The PDK used here is IHP SG13G2 with a modified .lib file: the timing, capacitance and power values were changed, while the .lef, .gds and wire RC files are unchanged. All results below are for the modified .lib, and differ from what the original PDK gives.

File: config.mk
export PLATFORM = ihp-sg13g2
export DESIGN_NAME = booth_mult_param
export DESIGN_NICKNAME = d
export VERILOG_FILES = /design/src/rtl/booth_pkg.sv /design/src/rtl/booth_step.sv /design/src/rtl/booth_mult_param.sv
export SDC_FILE = /design/constraint.sdc
export NUM_CORES = 1
export LEC_CHECK = 0
export ABC_AREA = 1
export BUFFER_PORTS_ARGS = -buffer_cell sg13g2_buf_2
export CORE_MARGIN = 18
export CORE_UTILIZATION = 25
export DETAILED_ROUTE_END_ITERATION = 10
export LIB_FILES = /design/modified/sg13g2_stdcell_typ_1p20V_25C.lib
export SYNTH_ARGS = -nofsm -noshare
export SYNTH_HDL_FRONTEND = slang
export SYNTH_SLANG_ARGS = --single-unit
File: constraint.sdc
create_clock -name clk -period 1.78 [get_ports clk]
set_input_delay 0.356 -clock clk [delete_from_list [all_inputs] [get_ports clk]]
set_output_delay 0.356 -clock clk [all_outputs]
set_load 0.005 [all_outputs]
File: src/rtl/booth_pkg.sv
// Shared types and helpers for the radix-2 Booth multiplier.
// Holds the FSM state encoding and the step-counter width.
package booth_pkg;

  typedef enum logic {
    IDLE = 1'b0,
    CALC = 1'b1
  } state_t;

  function automatic int cnt_w(input int w);
    return $clog2(w + 2);
  endfunction

endpackage

File: src/rtl/booth_step.sv
// One radix-2 Booth step: add/sub M, then arithmetic shift of {A,Q,Q-1}.
// Operates on N-bit extended operands.
module booth_step #(
  parameter int N = 9
) (
  input  logic [2*N:0] aqq,
  input  logic [N-1:0] m,
  output logic [2*N:0] aqq_nx
);

  logic [N-1:0] a;
  logic [N-1:0] q;
  logic         qm1;
  logic [N:0]   a_x;
  logic [N:0]   m_x;
  logic [N:0]   sum;

  // One guard bit keeps A+/-M exact before the shift drops it again.
  always_comb begin
    a   = aqq[2*N:N+1];
    q   = aqq[N:1];
    qm1 = aqq[0];
    a_x = {a[N-1], a};
    m_x = {m[N-1], m};
    sum = a_x;
    unique case ({q[0], qm1})
      2'b01:   sum = a_x + m_x;
      2'b10:   sum = a_x - m_x;
      default: sum = a_x;
    endcase
    aqq_nx = {sum, q};
  end

endmodule

File: src/rtl/booth_mult_param.sv
// Sequential radix-2 Booth multiplier, WIDTH+1 steps per product.
// Signed or unsigned operands selected per request.
module booth_mult_param
  import booth_pkg::*;
#(
  parameter int WIDTH = 8
) (
  input  logic               clk,
  input  logic               rst,
  input  logic               start,
  input  logic               signed_mode,
  input  logic [WIDTH-1:0]   M_in,
  input  logic [WIDTH-1:0]   Q_in,
  output logic [2*WIDTH-1:0] P,
  output logic               done,
  output logic               busy
);

  localparam int N  = WIDTH + 1;
  localparam int CW = cnt_w(WIDTH);

  state_t        state;
  logic [N-1:0]  a_r;
  logic [N-1:0]  q_r;
  logic [N-1:0]  m_r;
  logic          qm1_r;
  logic [CW-1:0] cnt;
  logic [N-1:0]  m_ext;
  logic [N-1:0]  q_ext;
  logic [2*N:0]  aqq_nx;

  always_comb begin
    m_ext = {signed_mode & M_in[WIDTH-1], M_in};
    q_ext = {signed_mode & Q_in[WIDTH-1], Q_in};
  end

  booth_step #(
    .N(N)
  ) u_step (
    .aqq   ({a_r, q_r, qm1_r}),
    .m     (m_r),
    .aqq_nx(aqq_nx)
  );

  always_ff @(posedge clk or negedge rst) begin
    if (!rst) begin
      state <= IDLE;
      a_r   <= '0;
      q_r   <= '0;
      m_r   <= '0;
      qm1_r <= 1'b0;
      cnt   <= '0;
      P     <= '0;
      done  <= 1'b0;
      busy  <= 1'b0;
    end else begin
      done <= 1'b0;
      unique case (state)
        IDLE: begin
          if (start) begin
            m_r   <= m_ext;
            q_r   <= q_ext;
            a_r   <= '0;
            qm1_r <= 1'b0;
            cnt   <= CW'(N);
            busy  <= 1'b1;
            state <= CALC;
          end
        end
        CALC: begin
          {a_r, q_r, qm1_r} <= aqq_nx;
          cnt <= cnt - CW'(1);
          if (cnt == CW'(1)) begin
            P     <= aqq_nx[2*WIDTH:1];
            done  <= 1'b1;
            busy  <= 1'b0;
            state <= IDLE;
          end
        end
        default: state <= IDLE;
      endcase
    end
  end

endmodule

File: ihp-sg13g2_excerpts/config.mk
# Some lines of ihp-sg13g2/config.mk
# A value set with ?= is a default, which the design's own settings replace.
export DONT_USE_CELLS += \
sg13g2_lgcp_1 \
sg13g2_sighold \
sg13g2_slgcp_1 \
sg13g2_dfrbp_2
export IO_PLACER_V ?= Metal2
export IO_PLACER_H ?= Metal3
export CORE_MARGIN ?= 17.5
export PLACE_DENSITY ?= 0.65
export MIN_ROUTING_LAYER    ?= Metal2
export MAX_ROUTING_LAYER    ?= Metal5
File: ihp-sg13g2_excerpts/tech.lef
# Some lines of ihp-sg13g2/lef/sg13g2_tech.lef
LAYER Metal2
  TYPE ROUTING ;
  DIRECTION VERTICAL ;
  PITCH 0.48 ;
  WIDTH 0.20 ;
END Metal2
LAYER Metal3
  TYPE ROUTING ;
  DIRECTION HORIZONTAL ;
  PITCH 0.42 ;
  WIDTH 0.20 ;
END Metal3
LAYER Metal4
  TYPE ROUTING ;
  DIRECTION VERTICAL ;
  PITCH 0.48 ;
  WIDTH 0.20 ;
END Metal4
LAYER Metal5
  TYPE ROUTING ;
  DIRECTION HORIZONTAL ;
  PITCH 0.42 ;
  WIDTH 0.20 ;
END Metal5
# Some lines of ihp-sg13g2/lef/sg13g2_stdcell.lef
SITE CoreSite
  CLASS CORE ;
  SIZE 0.48 BY 3.78 ;
END CoreSite
File: ihp-sg13g2_excerpts/setRC.tcl
# Some lines of ihp-sg13g2/setRC.tcl
# kohm/um and pF/um, for estimates until the routed wires are extracted.
set_layer_rc -layer Metal2 -resistance 2.53519E-03 -capacitance 1.69121E-04
set_layer_rc -layer Metal3 -resistance 1.54329E-03 -capacitance 1.82832E-04
set_layer_rc -layer Metal4 -resistance 6.31424E-04 -capacitance 1.66454E-04
set_layer_rc -layer Metal5 -resistance 6.84051E-04 -capacitance 8.57431E-05
set_wire_rc -signal -resistance 2.07259E-03 -capacitance 1.73072E-04
set_wire_rc -clock -resistance 2.48603E-03 -capacitance 1.44812E-04
File: ihp-sg13g2_excerpts/modified/cells.lib
/* modified .lib: these are not the original PDK's values */
/* An excerpt, not the whole library; the values are the modified ones that the flow read. It holds,
   for a selection of cell families, the type with the most instances after synthesis of run 1. It
   also covers part of the worst setup path after synthesis of run 1. Some of that path's arcs have
   their delay table, with only the index points near the path's slews and loads. Of an arc's
   conditions, only those that set its delay on the path are kept. The other tables are samples, cut
   to their first index points. Everything else is left out. */
/* /design/modified/sg13g2_stdcell_typ_1p20V_25C.lib (modified) */
library (sg13g2_stdcell_typ_1p20V_25C) {
  delay_model : table_lookup;
  capacitive_load_unit (1,pf);
  leakage_power_unit : "1pW";
  time_unit : "1ns";
  voltage_unit : "1V";
  nom_voltage : 1.2;
  power_lut_template (POWER_7x7ds1) {
    variable_1 : input_transition_time;
    variable_2 : total_output_net_capacitance;
  }
  lu_table_template (TIMING_DELAY_7x7ds1) {
    variable_1 : input_net_transition;
    variable_2 : total_output_net_capacitance;
  }
  power_lut_template (passive_POWER_7x1ds1) {
    variable_1 : input_transition_time;
  }
  cell (sg13g2_a21oi_1) {
    area : 9.072;
    cell_leakage_power : 206.059;
    pin (Y) {
      direction : "output";
      function : "!((A1*A2)+B1)";
      timing () {
        related_pin : "A1";
        timing_sense : negative_unate;
        timing_type : combinational;
        cell_rise (TIMING_DELAY_7x7ds1) {
          index_1 ("0.0186, 0.0966");
          index_2 ("0.001, 0.0234");
          values ( \
            "0.0717726, 0.273416", \
            "0.111151, 0.323078" \
          );
        }
      }
    }
    pin (A1) {
      direction : "input";
      capacitance : 0.00313448;
    }
    pin (A2) {
      direction : "input";
      capacitance : 0.00317147;
    }
    pin (B1) {
      direction : "input";
      capacitance : 0.00299342;
    }
  }
  cell (sg13g2_buf_1) {
    area : 7.2576;
    cell_leakage_power : 193.055;
    pin (X) {
      direction : "output";
      function : "A";
      timing () {
        related_pin : "A";
        timing_sense : positive_unate;
        timing_type : combinational;
        cell_rise (TIMING_DELAY_7x7ds1) {
          index_1 ("0.0186, 0.0966");
          index_2 ("0.001, 0.0234");
          values ( \
            "0.0700783, 0.162594", \
            "0.116994, 0.210411" \
          );
        }
      }
    }
    pin (A) {
      direction : "input";
      capacitance : 0.00226339;
    }
  }
  cell (sg13g2_dfrbpq_1) {
    area : 48.9888;
    cell_leakage_power : 934.244;
    pin (Q) {
      direction : "output";
      function : "IQ";
      timing () {
        related_pin : "CLK";
        timing_sense : non_unate;
        timing_type : rising_edge;
        cell_fall (TIMING_DELAY_7x7ds1) {
          index_1 ("0.0186, 0.0966");
          index_2 ("0.001, 0.0234, 0.039");
          values ( \
            "0.194399, 0.263489, 0.307101", \
            "0.241786, 0.311035, 0.35482" \
          );
        }
      }
    }
    pin (CLK) {
      direction : "input";
      capacitance : 0.00279738;
      internal_power () {
        rise_power (passive_POWER_7x1ds1) {
          index_1 ("0.0186, 0.0966, 0.174");
          values ( \
            "0.0058548, 0.00565007, 0.00566406" \
          );
        }
      }
    }
    pin (D) {
      direction : "input";
      capacitance : 0.00143382;
    }
    pin (RESET_B) {
      direction : "input";
      capacitance : 0.00513753;
    }
    ff (IQ,IQN) {
      clear : "RESET_B'";
      clocked_on : "CLK";
      next_state : "D";
    }
  }
  cell (sg13g2_inv_1) {
    area : 5.4432;
    cell_leakage_power : 119.706;
    pin (Y) {
      direction : "output";
      function : "!(A)";
    }
    pin (A) {
      direction : "input";
      capacitance : 0.00263805;
    }
  }
  cell (sg13g2_inv_4) {
    area : 10.8864;
    pin (Y) {
      direction : "output";
      function : "!(A)";
      timing () {
        related_pin : "A";
        timing_sense : negative_unate;
        timing_type : combinational;
        cell_rise (TIMING_DELAY_7x7ds1) {
          index_1 ("0.0186, 0.0966");
          index_2 ("0.001, 0.0936");
          values ( \
            "0.0215559, 0.108888", \
            "0.0400751, 0.163603" \
          );
        }
      }
    }
    pin (A) {
      direction : "input";
      capacitance : 0.0103234;
    }
  }
  cell (sg13g2_mux2_1) {
    area : 18.144;
    cell_leakage_power : 234.022;
    pin (X) {
      direction : "output";
      function : "(!S*A0)+(S*A1)";
      timing () {
        related_pin : "A0";
        timing_sense : positive_unate;
        timing_type : combinational;
        cell_rise (TIMING_DELAY_7x7ds1) {
          index_1 ("0.0186, 0.0966");
          index_2 ("0.001, 0.0234");
          values ( \
            "0.126753, 0.240055", \
            "0.18373, 0.297566" \
          );
        }
      }
    }
    pin (A0) {
      direction : "input";
      capacitance : 0.00280836;
    }
    pin (A1) {
      direction : "input";
      capacitance : 0.00291346;
    }
    pin (S) {
      direction : "input";
      capacitance : 0.00510081;
    }
  }
  cell (sg13g2_nand2_1) {
    area : 7.2576;
    cell_leakage_power : 122.681;
    pin (Y) {
      direction : "output";
      function : "!(A*B)";
      timing () {
        related_pin : "A";
        timing_sense : negative_unate;
        timing_type : combinational;
        cell_fall (TIMING_DELAY_7x7ds1) {
          index_1 ("0.0186, 0.0966");
          index_2 ("0.001, 0.0234");
          values ( \
            "0.0367821, 0.151453", \
            "0.0645761, 0.202031" \
          );
        }
      }
      internal_power () {
        related_pin : "B";
        rise_power (POWER_7x7ds1) {
          index_1 ("0.0186, 0.0966, 0.174");
          index_2 ("0.001, 0.0234");
          values ( \
            "0.0015537, 0.00167122", \
            "0.00143219, 0.00156279", \
            "0.00152486, 0.00151367" \
          );
        }
      }
    }
    pin (A) {
      direction : "input";
      capacitance : 0.00251076;
    }
    pin (B) {
      direction : "input";
      capacitance : 0.00259096;
    }
  }
  cell (sg13g2_nor2_1) {
    area : 7.2576;
    cell_leakage_power : 87.0697;
    pin (Y) {
      direction : "output";
      function : "!(A+B)";
      timing () {
        related_pin : "A";
        timing_sense : negative_unate;
        timing_type : combinational;
        cell_rise (TIMING_DELAY_7x7ds1) {
          index_1 ("0.0186, 0.0966, 0.174");
          index_2 ("0.001, 0.0234, 0.039");
          values ( \
            "0.0474011, 0.195396, 0.296846", \
            "0.07414, 0.230565, 0.332357", \
            "0.0886688, 0.261251, 0.364341" \
          );
        }
      }
    }
    pin (A) {
      direction : "input";
      capacitance : 0.00294946;
    }
    pin (B) {
      direction : "input";
      capacitance : 0.00283149;
    }
  }
  cell (sg13g2_o21ai_1) {
    area : 9.072;
    cell_leakage_power : 240.616;
    pin (Y) {
      direction : "output";
      function : "!((A1+A2)*B1)";
      timing () {
        related_pin : "A1";
        timing_sense : negative_unate;
        timing_type : combinational;
        cell_rise (TIMING_DELAY_7x7ds1) {
          index_1 ("0.0186, 0.0966");
          index_2 ("0.001, 0.0234");
          values ( \
            "0.118309, 0.39582", \
            "0.168766, 0.453177" \
          );
        }
      }
    }
    pin (A1) {
      direction : "input";
      capacitance : 0.00364127;
    }
    pin (A2) {
      direction : "input";
      capacitance : 0.00360785;
    }
    pin (B1) {
      direction : "input";
      capacitance : 0.0034664;
    }
  }
  cell (sg13g2_xnor2_1) {
    area : 14.5152;
    cell_leakage_power : 321.366;
    pin (Y) {
      direction : "output";
      function : "!(A^B)";
      timing () {
        related_pin : "B";
        timing_sense : positive_unate;
        timing_type : combinational;
        when : "A";
        cell_rise (TIMING_DELAY_7x7ds1) {
          index_1 ("0.0186, 0.0966");
          index_2 ("0.001, 0.0234");
          values ( \
            "0.114361, 0.226625", \
            "0.168556, 0.283352" \
          );
        }
      }
      internal_power () {
        related_pin : "B";
        rise_power (POWER_7x7ds1) {
          index_1 ("0.0186, 0.0966, 0.174");
          index_2 ("0.001, 0.0234, 0.039");
          values ( \
            "0.00429552, 0.00427766, 0.00418021", \
            "0.00411343, 0.00419856, 0.00417788", \
            "0.00411645, 0.00420609, 0.0041764" \
          );
        }
      }
    }
    pin (A) {
      direction : "input";
      capacitance : 0.00539692;
    }
    pin (B) {
      direction : "input";
      capacitance : 0.00488478;
    }
  }
}
Results with the modified .lib:
-- Word-level counts from Yosys, hierarchy flattened
Index checks and enable logic that the tools add are counted.
- output and inout port bits: 18
- register bits after elaboration: 51
- logic and storage cells: 43
- input bits: 20
- muxes and demuxes: 17
- reductions and logical operators: 4
- equal/unequal tests: 6
- bitwise gates (word level): 3
- add/sub/neg operators: 3
- operators by type and width (kind ; count):
    9-bit case mux with 2 select lines ; 2
    10-bit case mux with 2 select lines ; 1
    9-bit two-way mux ; 2
    9-bit by 9-bit adder with 10-bit output ; 1
    9-bit by 9-bit subtractor with 10-bit output ; 1
    4-bit case mux with 2 select lines ; 1
    2-bit AND reduction ; 4
    1-bit two-way mux ; 7
    1-bit case mux with 2 select lines ; 3
    4-bit by 1-bit == test with 1-bit output, second input constant ; 1
    4-bit two-way mux ; 1
    4-bit by 1-bit subtractor with 4-bit output, second input constant ; 1
    3-bit by 1-bit inequality test with 1-bit output, second input constant ; 1
    1-bit AND ; 2
    2-bit by 1-bit == test with 1-bit output, second input constant ; 1
    2-bit == test, second input constant ; 1
    2-bit by 1-bit inequality test with 1-bit output, second input constant ; 1
    2-bit inequality test, second input constant ; 1
    1-bit inverter ; 1

-- Depth between registers and ports, before layout
Gate-level depths: netlist of run 1.
- word-level depth: 3
- gate-level depth with buffers: 25
- depth with buffers taken out: 25

-- By module
From an unflattened synthesis of run 1, not the netlist that was laid out.
- cell total of the unflattened synthesis: 365
- area total of the unflattened synthesis: 5122.1 µm²
- modules (own cells, without submodules) (module ; instances ; seq. area each (µm²) ; cells each ; area an instance (µm²)):
    booth_mult_param ; 1 ; 2498.4 ; 234 ; 3926.4
    booth_step ; 1 ; 0.0 ; 131 ; 1195.7

-- Worst setup path before layout of run 1
No wires, ideal clock.
- path kind: reg2reg
- start: reg qm1_r
- end: reg a_r[8]
- path buffers: 0
- data arrival time: 1.786 ns
- cell stages (with the launch flop): 21
- clock period less this slack: 1.940 ns
- setup time: 0.154 ns
- setup slack: -0.160 ns
- data required time: 1.626 ns
- cells stage by stage: dfrbpq_1 -> inv_4 -> nand2_2 -> nand2_2 -> xnor2_1 -> xor2_1 -> nand2_1 -> nand2_2 -> nand2_2 -> nand2_2 -> nand2_2 -> nand2_2 -> nand2_2 -> nand2_2 -> nand2_2 -> nand2_2 -> nand2_2 -> nand2_1 -> nand2_1 -> nand3_1 -> nand2_1
- cells in the longest elaborated chain, start to end: 3
- elaborated cells on any way between the ends: 6
- classes of those cells: eq/ne: 3; mux: 2; reduce/logical: 1
- RTL lines (what ; RTL line ; text):
    from (decl) ; booth_mult_param.sv:26 ; logic qm1_r;
    from (signal assigned) ; booth_mult_param.sv:71 ; {a_r, q_r, qm1_r} <= aqq_nx;
    2-bit == test / 2-bit by 1-bit == test with 1-bit output (equally long branches) ; booth_step.sv:26 ; unique case ({q[0], qm1})
    10-bit case mux with 2 select lines / 3-bit by 1-bit inequality test with 1-bit output (equally long branches) ; - ;
    9-bit case mux with 2 select lines / 2-bit AND reduction (equally long branches) ; - ;
    to (signal assigned) ; booth_mult_param.sv:71 ;
    to (decl) ; booth_mult_param.sv:23 ; logic [N-1:0] a_r;
Several ways; a longest one is shown, not always the timed one.
A chain may end at the register's enable or synchronous reset.

-- Worst setup path in the final report of run 1
- start: reg m_r[0]
- end: reg a_r[7]
- cells in the longest elaborated chain, start to end: 3
- elaborated cells on any way between the ends: 4
- classes of those cells: add/sub: 2; mux: 2
- RTL lines (what ; RTL line ; text):
    from (decl) ; booth_mult_param.sv:25 ; logic [N-1:0] m_r;
    from (signal assigned) ; booth_mult_param.sv:61 ; m_r <= m_ext;
    9-bit by 9-bit subtractor with 10-bit output / 9-bit by 9-bit adder with 10-bit output (equally long branches) ; booth_step.sv:28, booth_step.sv:27 ;
    10-bit case mux with 2 select lines (*) ; booth_step.sv:26 ;
    9-bit case mux with 2 select lines (*) ; booth_mult_param.sv:58 ; unique case (state)
Mark *: on every way between the ends. The rest lies on a longest branch, timed or not.

-- Cells and area after synthesis of run 1, for the excerpt's cell types
- cells by type (library cell ; count ; area (µm²)):
    nand2_1 ; 68 ; 493.5
    dfrbpq_1 ; 51 ; 2498.4
    nor2_1 ; 26 ; 188.7
    a21oi_1 ; 21 ; 190.5
    inv_1 ; 15 ; 81.6
    xnor2_1 ; 14 ; 203.2
    o21ai_1 ; 11 ; 99.8
    mux2_1 ; 9 ; 163.3
    buf_1 ; 5 ; 36.3
    inv_4 ; 3 ; 32.7
    other types (15) ; 74 ; 754.7
    total ; 297 ; 4742.8

-- Worst setup path after synthesis of run 1, arc by arc
No wires, ideal clock.
- path kind: reg2reg
- clock arrival at the launching flip-flop: 0.0000 ns
- arcs (library cell ; timing arc ; transitions ; input transition (ns) ; output load (pF) ; cell delay (ns)):
    dfrbpq_1 ; CLK->Q ; rise->fall ; 0.0000 ; 0.0181 ; 0.2358
    inv_4 ; A->Y ; fall->rise ; 0.0800 ; 0.0050 ; 0.0411
    nand2_2 ; A->Y ; rise->fall ; 0.0311 ; 0.0312 ; 0.1216
    nand2_2 ; B->Y ; fall->rise ; 0.1277 ; 0.0049 ; 0.0753
    xnor2_1 ; B->Y ; rise->rise ; 0.0532 ; 0.0076 ; 0.1716
    xor2_1 ; B->X ; rise->rise ; 0.1619 ; 0.0081 ; 0.2784
    nand2_1 ; B->Y ; rise->fall ; 0.1650 ; 0.0048 ; 0.1130
    nand2_2 ; A->Y ; fall->rise ; 0.0690 ; 0.0098 ; 0.0588
    nand2_2 ; A->Y ; rise->fall ; 0.0540 ; 0.0048 ; 0.0566
    nand2_2 ; A->Y ; fall->rise ; 0.0579 ; 0.0098 ; 0.0548
    nand2_2 ; A->Y ; rise->fall ; 0.0541 ; 0.0048 ; 0.0566
    nand2_2 ; A->Y ; fall->rise ; 0.0579 ; 0.0098 ; 0.0548
    nand2_2 ; A->Y ; rise->fall ; 0.0542 ; 0.0048 ; 0.0566
    nand2_2 ; A->Y ; fall->rise ; 0.0596 ; 0.0098 ; 0.0554
    nand2_2 ; A->Y ; rise->fall ; 0.0500 ; 0.0073 ; 0.0623
    nand2_2 ; A->Y ; fall->rise ; 0.0703 ; 0.0050 ; 0.0486
    nand2_2 ; A->Y ; rise->fall ; 0.0420 ; 0.0050 ; 0.0528
    nand2_1 ; A->Y ; fall->rise ; 0.0388 ; 0.0026 ; 0.0402
    nand2_1 ; A->Y ; rise->fall ; 0.0432 ; 0.0025 ; 0.0536
    nand3_1 ; A->Y ; fall->rise ; 0.0479 ; 0.0026 ; 0.0481
    nand2_1 ; A->Y ; rise->fall ; 0.0476 ; 0.0014 ; 0.0496
- data arrival time: 1.7855 ns
- data required time: 1.6258 ns
- setup slack: -0.1598 ns

Results with the modified .lib:
==> results of run 1 <==
cells by family after synthesis:
group,synth area share
AND/OR/NAND/NOR,0.261
XOR/XNOR,0.0520
AO/OA/AOI/OAI,0.0769
multiplexers,0.0344
flip-flops,0.527
buffers and inverters,0.0490
path summary, 6_finish.rpt:
path	start	to	slack [ps]	cells past startpoint
max reg2reg	m_r[0]	a_r[7]	-550	23
max	m_r[0]	a_r[7]	-550	23
min in group asynchronous	rst	a_r[2]	300	1
max in group asynchronous	rst	P[3]	890	3
min reg2reg	P[10]	P[10]	400	2
min	M_in[1]	m_r[1]	230	3
flip-flops by register name (all words and copies together) (netlist names):
register,count
P,16
a_r,9
m_r,9
q_r,9
cnt,4
busy,1
done,1
qm1_r,1
state,1
timing repair:
| item | 4_1_cts | 5_1_grt |
|---|---|---|
| pin swaps | 10 | 23 |
| gates cloned | 0 | 0 |
| setup endpoints to repair | 12 | 16 |
| resized for setup | 9 | 20 |
| hold buffers | 0 | 0 |
| setup buffers | 16 | 9 |
cell type report:
type                       instances  area (µm²)  area share
inverter                          22         145      0.0246
sequential                        51        2510       0.425
multi-input combinational        215        2100       0.356
clock inverter                     5        27.2     0.00462
timing repair buffer             114         971       0.165
clock buffer                      11         145      0.0246
cell usage in the layout, fill, tap and decap left out, types with 4 or more instances in the layout:
master and count:
buf_2 43, a21oi_1 14, buf_8 4, nor2_1 25, mux2_1 9, nand2_1 58, nand2_2 26, nand2b_1 9
xnor2_1 14, inv_1 19, buf_1 69, inv_2 5, a21oi_2 8, buf_4 9, o21ai_1 11, dfrbpq_1 47
nand3_1 22, dfrbpq_2 4
metal layers:
metal   routed length [µm]  vias up  GRT usage
Metal4                 412        0    0.00179
Metal5                   0        -          0
Metal1                   -     1245          -
Metal2                5580     1007      0.119
Metal3                3500       58     0.0595
worst max-delay path, stage by stage, from the launching register on:
cell	delay, ps
dfrbpq_2	280
buf_1	150
o21ai_1	260
nand2_1	180
nand2_2	70
nand2b_1	100
nand2_2	60
nand2_2	80
nand2_2	50
nand2_1	70
nand2_2	70
nand2_2	70
nand2_2	70
nand2_2	60
nand2_2	60
nand2_2	70
nand2_2	70
nand2_2	80
nand2_2	60
nand2_2	80
nand2_2	60
nand2_2	50
nand3_1	50
nand2_1	80
through the flow:
step | setup TNS [ps] | setup WS [ps]
floorplan | -985 | -152
global placement | -3310 | -422
detailed placement | -3950 | -527
CTS | -4270 | -468
global route | -8450 | -781
finish | -5320 | -555
==> flow_summary.json, run 1 <==
{
  "status": "finished, violations left",
  "violations": "setup timing",
  "std_cell_rows": 36,
  "worst_slack_ps": -555,
  "ys_types": 25,
  "taps": 0,
  "seq_area_frac_synth": 0.527,
  "fin_area_um2": 5890,
  "fin_util": 0.315,
  "setup_viol": 13,
  "dpl.hpwl_um": 6970,
  "ant_nets": 0,
  "first_pass_iters": 4,
  "syn_area_um2": 4740,
  "ys_ff_latch": 51,
  "syn-instance-count": 297,
  "antenna_found_initial": 0,
  "clk_path_buf_depth": 2,
  "drv_fanout": 0,
  "drive_gt1_frac": 0.251,
  "die_w_um": 174,
  "drv_cap": 0,
  "dieArea_um2": 30200,
  "endpoint_kind": "flip-flop",
  "numCtsBuffers": 9,
  "path_clk_slew_ps": 80,
  "skew_ps": 9.47,
  "drv_slew": 0,
  "dp.cells": 380,
  "postSynthAreaPerCell_um2": 16.0,
  "synth-main-ff-cell": "dfrbpq_1",
  "grt_usage": 0.0431,
  "hold_viol": 0,
  "htreeDepth": 3,
  "hold_class": "primary input to flip-flop",
  "core_um2": 18700,
  "synth.net_count": 317,
  "root_buffer": "buf_4",
  "cp-start-kind": "flip-flop",
  "num_vias": 2310,
  "avgViaCountPerCell": 5.53,
  "antenna_cells": 0,
  "relSlewSlack": 0.863,
  "grt-ovfl-total": 0,
  "synthMostInstantiatedCell": "nand2_1",
  "die_h_um": 174,
  "routed_wl_um": 9490,
  "portBuffers": 37,
  "grt_pass1_vias": 2379,
  "area_growth_pct": 24.2,
  "arrival_ps": 2560,
  "grt_start_max_net_pins": 9,
  "cts_tree": "done",
  "grt_pass1_wl_um": 14900,
  "fillCellCount": 1244,
  "hold_slack_ps": 232,
  "post_drt_wl_per_cell_um": 22.7,
  "routabilityCongestion": 0.463,
  "post-route-min-period_ps": 2330,
  "drc_errors": 0,
  "synth_common_cells": "nand2_1 (68), dfrbpq_1 (51), nor2_1 (26), nand3_1 (22), a21oi_1 (21)",
  "ios": 38,
  "initial_core_util": 0.254,
  "synth_top_area_frac": 0.527,
  "numClockSinks": 51,
  "yosysWarnings": 1,
  "synth_top_area_cell": "dfrbpq_1",
  "timing.fmax_ghz": 0.428,
  "path_max_fanout": 4,
  "tightest_slew_ps": 343,
  "cp.required_ps": 2000,
  "fin_crit_sh": 1.31,
  "fin_nets": 433,
  "crit_type": "flip-flop to flip-flop",
  "synthTopCellsByArea": "dfrbpq_1 (53%), nand2_1 (10%), xnor2_1 (4.3%), nand3_1 (4.2%), a21oi_1 (4.0%)",
  "drtIter0Drc": 81,
  "clkLatencyLatePin_ps": 360,
  "dpl_cell_area_um2": 5420,
  "rsz0062_at_grt": "true",
  "final_cell_count_no_fill": 418
}
Power of run 1 is left out: the tool's default activity adds up to more than one toggle a clock period on the data nets, which glitch-free logic cannot reach.
==> run 2, diff against run 1 <==
==> constraint.sdc (replaced) <==
create_clock -name clk -period 2.45 [get_ports clk]
set_input_delay 0.49 -clock clk [delete_from_list [all_inputs] [get_ports clk]]
set_output_delay 0.49 -clock clk [all_outputs]
set_load 0.005 [all_outputs]
Results with the modified .lib:
==> run 2 against run 1 <==
Against the previous run: the flow now finishes without violations; die area stayed put; sequential share of layout area is 4.3 points higher; flip-flop and latch count stayed put; clock skew hardly changed; global-route usage is 0.20 points lower; design area is 9.3% lower; non-clock buffer count is 51 lower; critical path type unchanged; critical endpoint unchanged.
==> flow_summary.json, run 2 (same netlist as run 1, synthesis figures left out) <==
{
  "status": "complete, no violations",
  "path_clk_slew_ps": 70,
  "core_um2": 18700,
  "htreeDepth": 3,
  "drc_errors": 0,
  "grt_pass1_wl_um": 14000,
  "die_w_um": 174,
  "cts_tree": "done",
  "portBuffers": 37,
  "crit_chain": "inv_4 > nand3_1 > nand2_2 > xnor2_1 > xor2_1 > nand2_1 > nand2_2 > nand2_2 > nand2_2 > nand2_2 > nand2_2 > nand2_2 > nand2_2 > nand2_2 > nand3_1 > nand2_1 > nand2_1 > nand3_1 > nand2_1",
  "path_delay_family": "simple AND/OR/NAND/NOR gates",
  "antenna_cells": 0,
  "timing.fmax_ghz": 0.436,
  "initial_core_util": 0.254,
  "drv_slew": 0,
  "antenna_found_initial": 0,
  "layout_common_cells": "nand2_1 (68), dfrbpq_1 (48), buf_2 (39), nor2_1 (26), buf_1 (24)",
  "grt_start_max_net_pins": 9,
  "endpoint_kind": "flip-flop",
  "grt_pass1_vias": 2108,
  "final_cell_count_no_fill": 365,
  "setup_viol": 0,
  "hold_class": "primary input to async pin",
  "tightest_slew_ps": 370,
  "avgViaCountPerCell": 5.68,
  "numClockSinks": 51,
  "routabilityCongestion": 0.474,
  "drtIter0Drc": 83,
  "hold_viol": 0,
  "relSlewSlack": 0.852,
  "dp.cells": 347,
  "slowest_stage": "xor2_1",
  "drv_cap": 0,
  "clk_path_buf_depth": 2,
  "grt_usage": 0.0411,
  "die_h_um": 174,
  "crit_type": "flip-flop to flip-flop",
  "slowest_delay_ps": 340,
  "fin_area_um2": 5350,
  "path_max_fanout": 6,
  "ios": 38,
  "dpl_cell_area_um2": 5150,
  "fin_crit_sh": 0.937,
  "area_growth_pct": 12.7,
  "grt-ovfl-total": 0,
  "drv_fanout": 0,
  "numCtsBuffers": 9,
  "ant_nets": 0,
  "clkLatencyLatePin_ps": 360,
  "post-route-min-period_ps": 2300,
  "hold_buffers": 0,
  "largest_reg_flops": 16,
  "dpl.hpwl_um": 7090,
  "arrival_ps": 2500,
  "cp-start-kind": "flip-flop",
  "layout_commonest_cell": "nand2_1",
  "drive_gt1_frac": 0.208,
  "hold_slack_ps": 377,
  "first_pass_iters": 4,
  "fin_nets": 382,
  "post_drt_wl_per_cell_um": 24.5,
  "num_vias": 2072,
  "skew_ps": 9.85,
  "routed_wl_um": 8940,
  "std_cell_rows": 36,
  "root_buffer": "buf_4",
  "cp.required_ps": 2650,
  "taps": 0,
  "crit_top_cell": "nand2_2",
  "regMostFlops": "P",
  "dieArea_um2": 30200,
  "path_buf_inv": 1
}
[run 2: cell types whose count changed in the layout (fill, tap and decap cells not counted), moves of 4 or more]
cell     change
a21oi_1      +7
a21oi_2      -7
buf_1       -45
buf_2        -4
buf_8        -4
nand2_1     +10
nand2_2     -10
[run 2: area by class of cell]
class	count	area, µm²
repair buffers	63	528
multi-input cells	215	2010
inverters	22	143
flip-flops and latches	51	2500
fillers	1293	13300
clock buffers	9	131
clock inverters	5	27.2
[run 2: metrics by stage]
step	TNS (ps)	utilization	setup slack, ps
2_1_floorplan	0	-	510
3_3_place_gp	0	0.276	291
3_5_place_dp	0	0.276	193
4_1_cts	0	0.284	149
5_1_grt	-19.1	0.286	-18.8
6_report	0	0.286	154
[run 2: worst reg2reg max path, stage delays in order (launching register included)]
cell and delay, ps:
dfrbpq_2 300, inv_4 50, nand3_1 110, nand2_2 60, xnor2_1 240, xor2_1 340, nand2_1 120, nand2_2 80
nand2_2 60, nand2_2 70, nand2_2 60, nand2_2 70, nand2_2 60, nand2_2 60, nand2_2 80, nand3_1 80
nand2_1 80, nand2_1 50, nand3_1 90, nand2_1 60
[run 2: final timing paths]
path,startpoint,to,slack (ps),depth (start not counted)
max in group asynchronous,rst,cnt[2],1320,3
max reg2reg,m_r[0],a_r[7],150,19
min in group clk,M_in[6],m_r[6],380,3
min reg2reg,P[15],P[15],390,2
max,m_r[0],a_r[7],150,19
min,rst,m_r[1],380,1
[run 2: per-layer routing]
layer   global-route usage  vias to the layer above  routed length (µm)
Metal1                   -                     1133                   -
Metal2               0.115                      914                5240
Metal3              0.0563                       25                3540
Metal4            0.000448                        0                 158
Metal5                   0                        -                   0
[run 2: repair_timing]
item / in CTS / in global routing
gates resized for setup: 0 / 3
setup endpoints to repair: 0 / 7
setup buffers: 0 / 4
Power of run 2 is left out for the same reason.
==> run 3, diff against run 2 <==
--- a/config.mk
+++ b/config.mk
@@ -6,7 +6,7 @@
 export NUM_CORES = 1
 export LEC_CHECK = 0
 export ABC_AREA = 1
-export BUFFER_PORTS_ARGS = -buffer_cell sg13g2_buf_2
+export BUFFER_PORTS_ARGS = -buffer_cell sg13g2_buf_1
 export CORE_MARGIN = 18
 export CORE_UTILIZATION = 25
 export DETAILED_ROUTE_END_ITERATION = 10
Results with the modified .lib:
==> run 3 against run 2 <==
Against the previous run: final cell count down 0.82%; count of clock-buffer cells in the layout did not move; hold slack got worse by 12 ps; clock skew fell by 0.72 ps; register-to-register slack improved by 80 ps; die area unchanged; global-route usage shrank 0.11 points.
==> flow_summary.json, run 3 (same netlist as run 1, synthesis figures left out) <==
{
  "fin_nets": 379,
  "comb_power_share": 0.479,
  "dpl_worst_slack_ps": 280,
  "taps": 0,
  "final_cell_count_no_fill": 362,
  "cp-start-kind": "flip-flop",
  "rsz0062_at_grt": "false",
  "routabilityCongestion": 0.472,
  "drv_cap": 0,
  "area_growth_pct": 11.2,
  "drv_slew": 0,
  "avgViaCountPerCell": 5.72,
  "p_int_w": 0.00144,
  "die_w_um": 174,
  "num_vias": 2071,
  "layout_commonest_cell": "nand2_1",
  "cp.required_ps": 2650,
  "fin_setup_tns_ps": 0,
  "grt_usage": 0.0399,
  "swShare": 0.445,
  "skew_ps": 9.13,
  "endpoint_kind": "flip-flop",
  "post_drt_wl_per_cell_um": 23.6,
  "switchingPower_w": 0.00116,
  "drv_fanout": 0,
  "timing.fmax_ghz": 0.451,
  "grt_pass1_wl_um": 13900,
  "root_buffer": "buf_4",
  "routed_wl_um": 8560,
  "power.density_nw_per_um2": 493,
  "antenna_cells": 0,
  "tightest_slew_ps": 478,
  "numClockSinks": 51,
  "p_clk_frac": 0.106,
  "worst_slack_ps": 232,
  "path_clk_slew_ps": 70,
  "initial_core_util": 0.254,
  "portBuffers": 37,
  "regMostFlops": "P",
  "path_max_fanout": 6,
  "numCtsBuffers": 9,
  "core_um2": 18700,
  "dp.cells": 347,
  "drtIter0Drc": 101,
  "hold_class": "primary input to flip-flop",
  "fin_crit_sh": 0.905,
  "arrival_ps": 2420,
  "hold_buffers": 0,
  "cts_tree": "done",
  "drc_errors": 0,
  "clkLatencyLatePin_ps": 360,
  "htreeDepth": 3,
  "seqPwrFrac": 0.414,
  "dieArea_um2": 30200,
  "ios": 38,
  "grt_pass1_vias": 2143,
  "vdd_ir_drop_max_mv": 5.12,
  "relSlewSlack": 0.809,
  "std_cell_rows": 36,
  "p_leak_nw": 1580,
  "wl_metal2_um": 5020,
  "metal4_length_um": 170,
  "clk_path_buf_depth": 2,
  "ant_nets": 0,
  "first_pass_iters": 4,
  "layout_common_cells": "nand2_1 (67), buf_1 (57), dfrbpq_1 (48), nor2_1 (26), nand3_1 (22)",
  "grt_start_max_net_pins": 9,
  "post-route-min-period_ps": 2220,
  "fillCellCount": 1297,
  "antenna_found_initial": 0,
  "status": "complete, no violations",
  "largest_reg_flops": 16,
  "grt-ovfl-total": 0,
  "crit_type": "flip-flop to flip-flop",
  "dpl.hpwl_um": 6790,
  "drive_gt1_frac": 0.113,
  "setup_viol": 0,
  "die_h_um": 174,
  "hold_viol": 0,
  "wl_metal3_um": 3370
}
==> run 3: path summary, 6_finish.rpt <==
check / startpoint / end / slack (ps) / cells past startpoint
setup / recovery: m_r[0] / a_r[7] / 230 / 14
hold / removal: Q_in[5] / q_r[5] / 360 / 3
setup reg to reg: m_r[0] / a_r[7] / 230 / 14
hold reg to reg: P[15] / P[15] / 380 / 2
max in group asynchronous: rst / P[0] / 1290 / 3
min in group asynchronous: rst / qm1_r / 660 / 1
==> run 3: cell type report <==
| class | instances | area, µm² | area share |
|---|---|---|---|
| multi-input cells | 215 | 2020 | 0.382 |
| clock buffers | 9 | 131 | 0.0248 |
| repair buffers | 60 | 455 | 0.0863 |
| inverters | 22 | 143 | 0.0272 |
| clock inverters | 5 | 27.2 | 0.00516 |
| flip-flops and latches | 51 | 2500 | 0.475 |
==> run 3: worst max-delay path, stage by stage, from the launching register on <==
cell	delay [ps]
dfrbpq_2	290
inv_4	50
nand4_1	150
nand2_2	70
nor2b_2	150
nand3_1	180
o21ai_1	340
xnor2_1	270
nand2b_1	160
nand2_2	80
nand3_1	70
nand2_1	70
nand2_1	40
nand3_1	90
nand2_1	60
==> run 3: routing by layer <==
layer / GRT usage / share of wire / vias to the layer above
Metal5: 0 / 0 / -
Metal2: 0.111 / 0.59 / 907
Metal3: 0.0558 / 0.39 / 29
Metal1: - / - / 1135
Metal4: 0 / 0.020 / 0
==> run 3: timing repair <==
action	in CTS	in global routing
endpoints found under the setup margin	0	4
resized for setup	0	4
setup buffers	0	1
==> run 3: power groups by stage <==
stage | Combinational [W] | Sequential [W] | Clock, W
3_3_place_gp | 0.00121 | 0.00109 | 0
5_1_grt | 0.00145 | 0.00112 | 0.000312
2_1_floorplan | 0.000932 | 0.00104 | 0
6_report | 0.00125 | 0.00108 | 0.000277
4_1_cts | 0.00125 | 0.00108 | 0.000285
3_5_place_dp | 0.00124 | 0.00110 | 0
==> run 3: per-stage QoR <==
step	hold slack [ps]	area [µm²]	utilization	power, W
floorplan	354	4740	-	0.00198
global placement	368	5100	0.273	0.00230
detailed placement	367	5100	0.273	0.00234
CTS	352	5260	0.282	0.00262
global route	349	5280	0.282	0.00288
finish	365	5280	0.282	0.00260
Power figures use the tool's default switching activity.
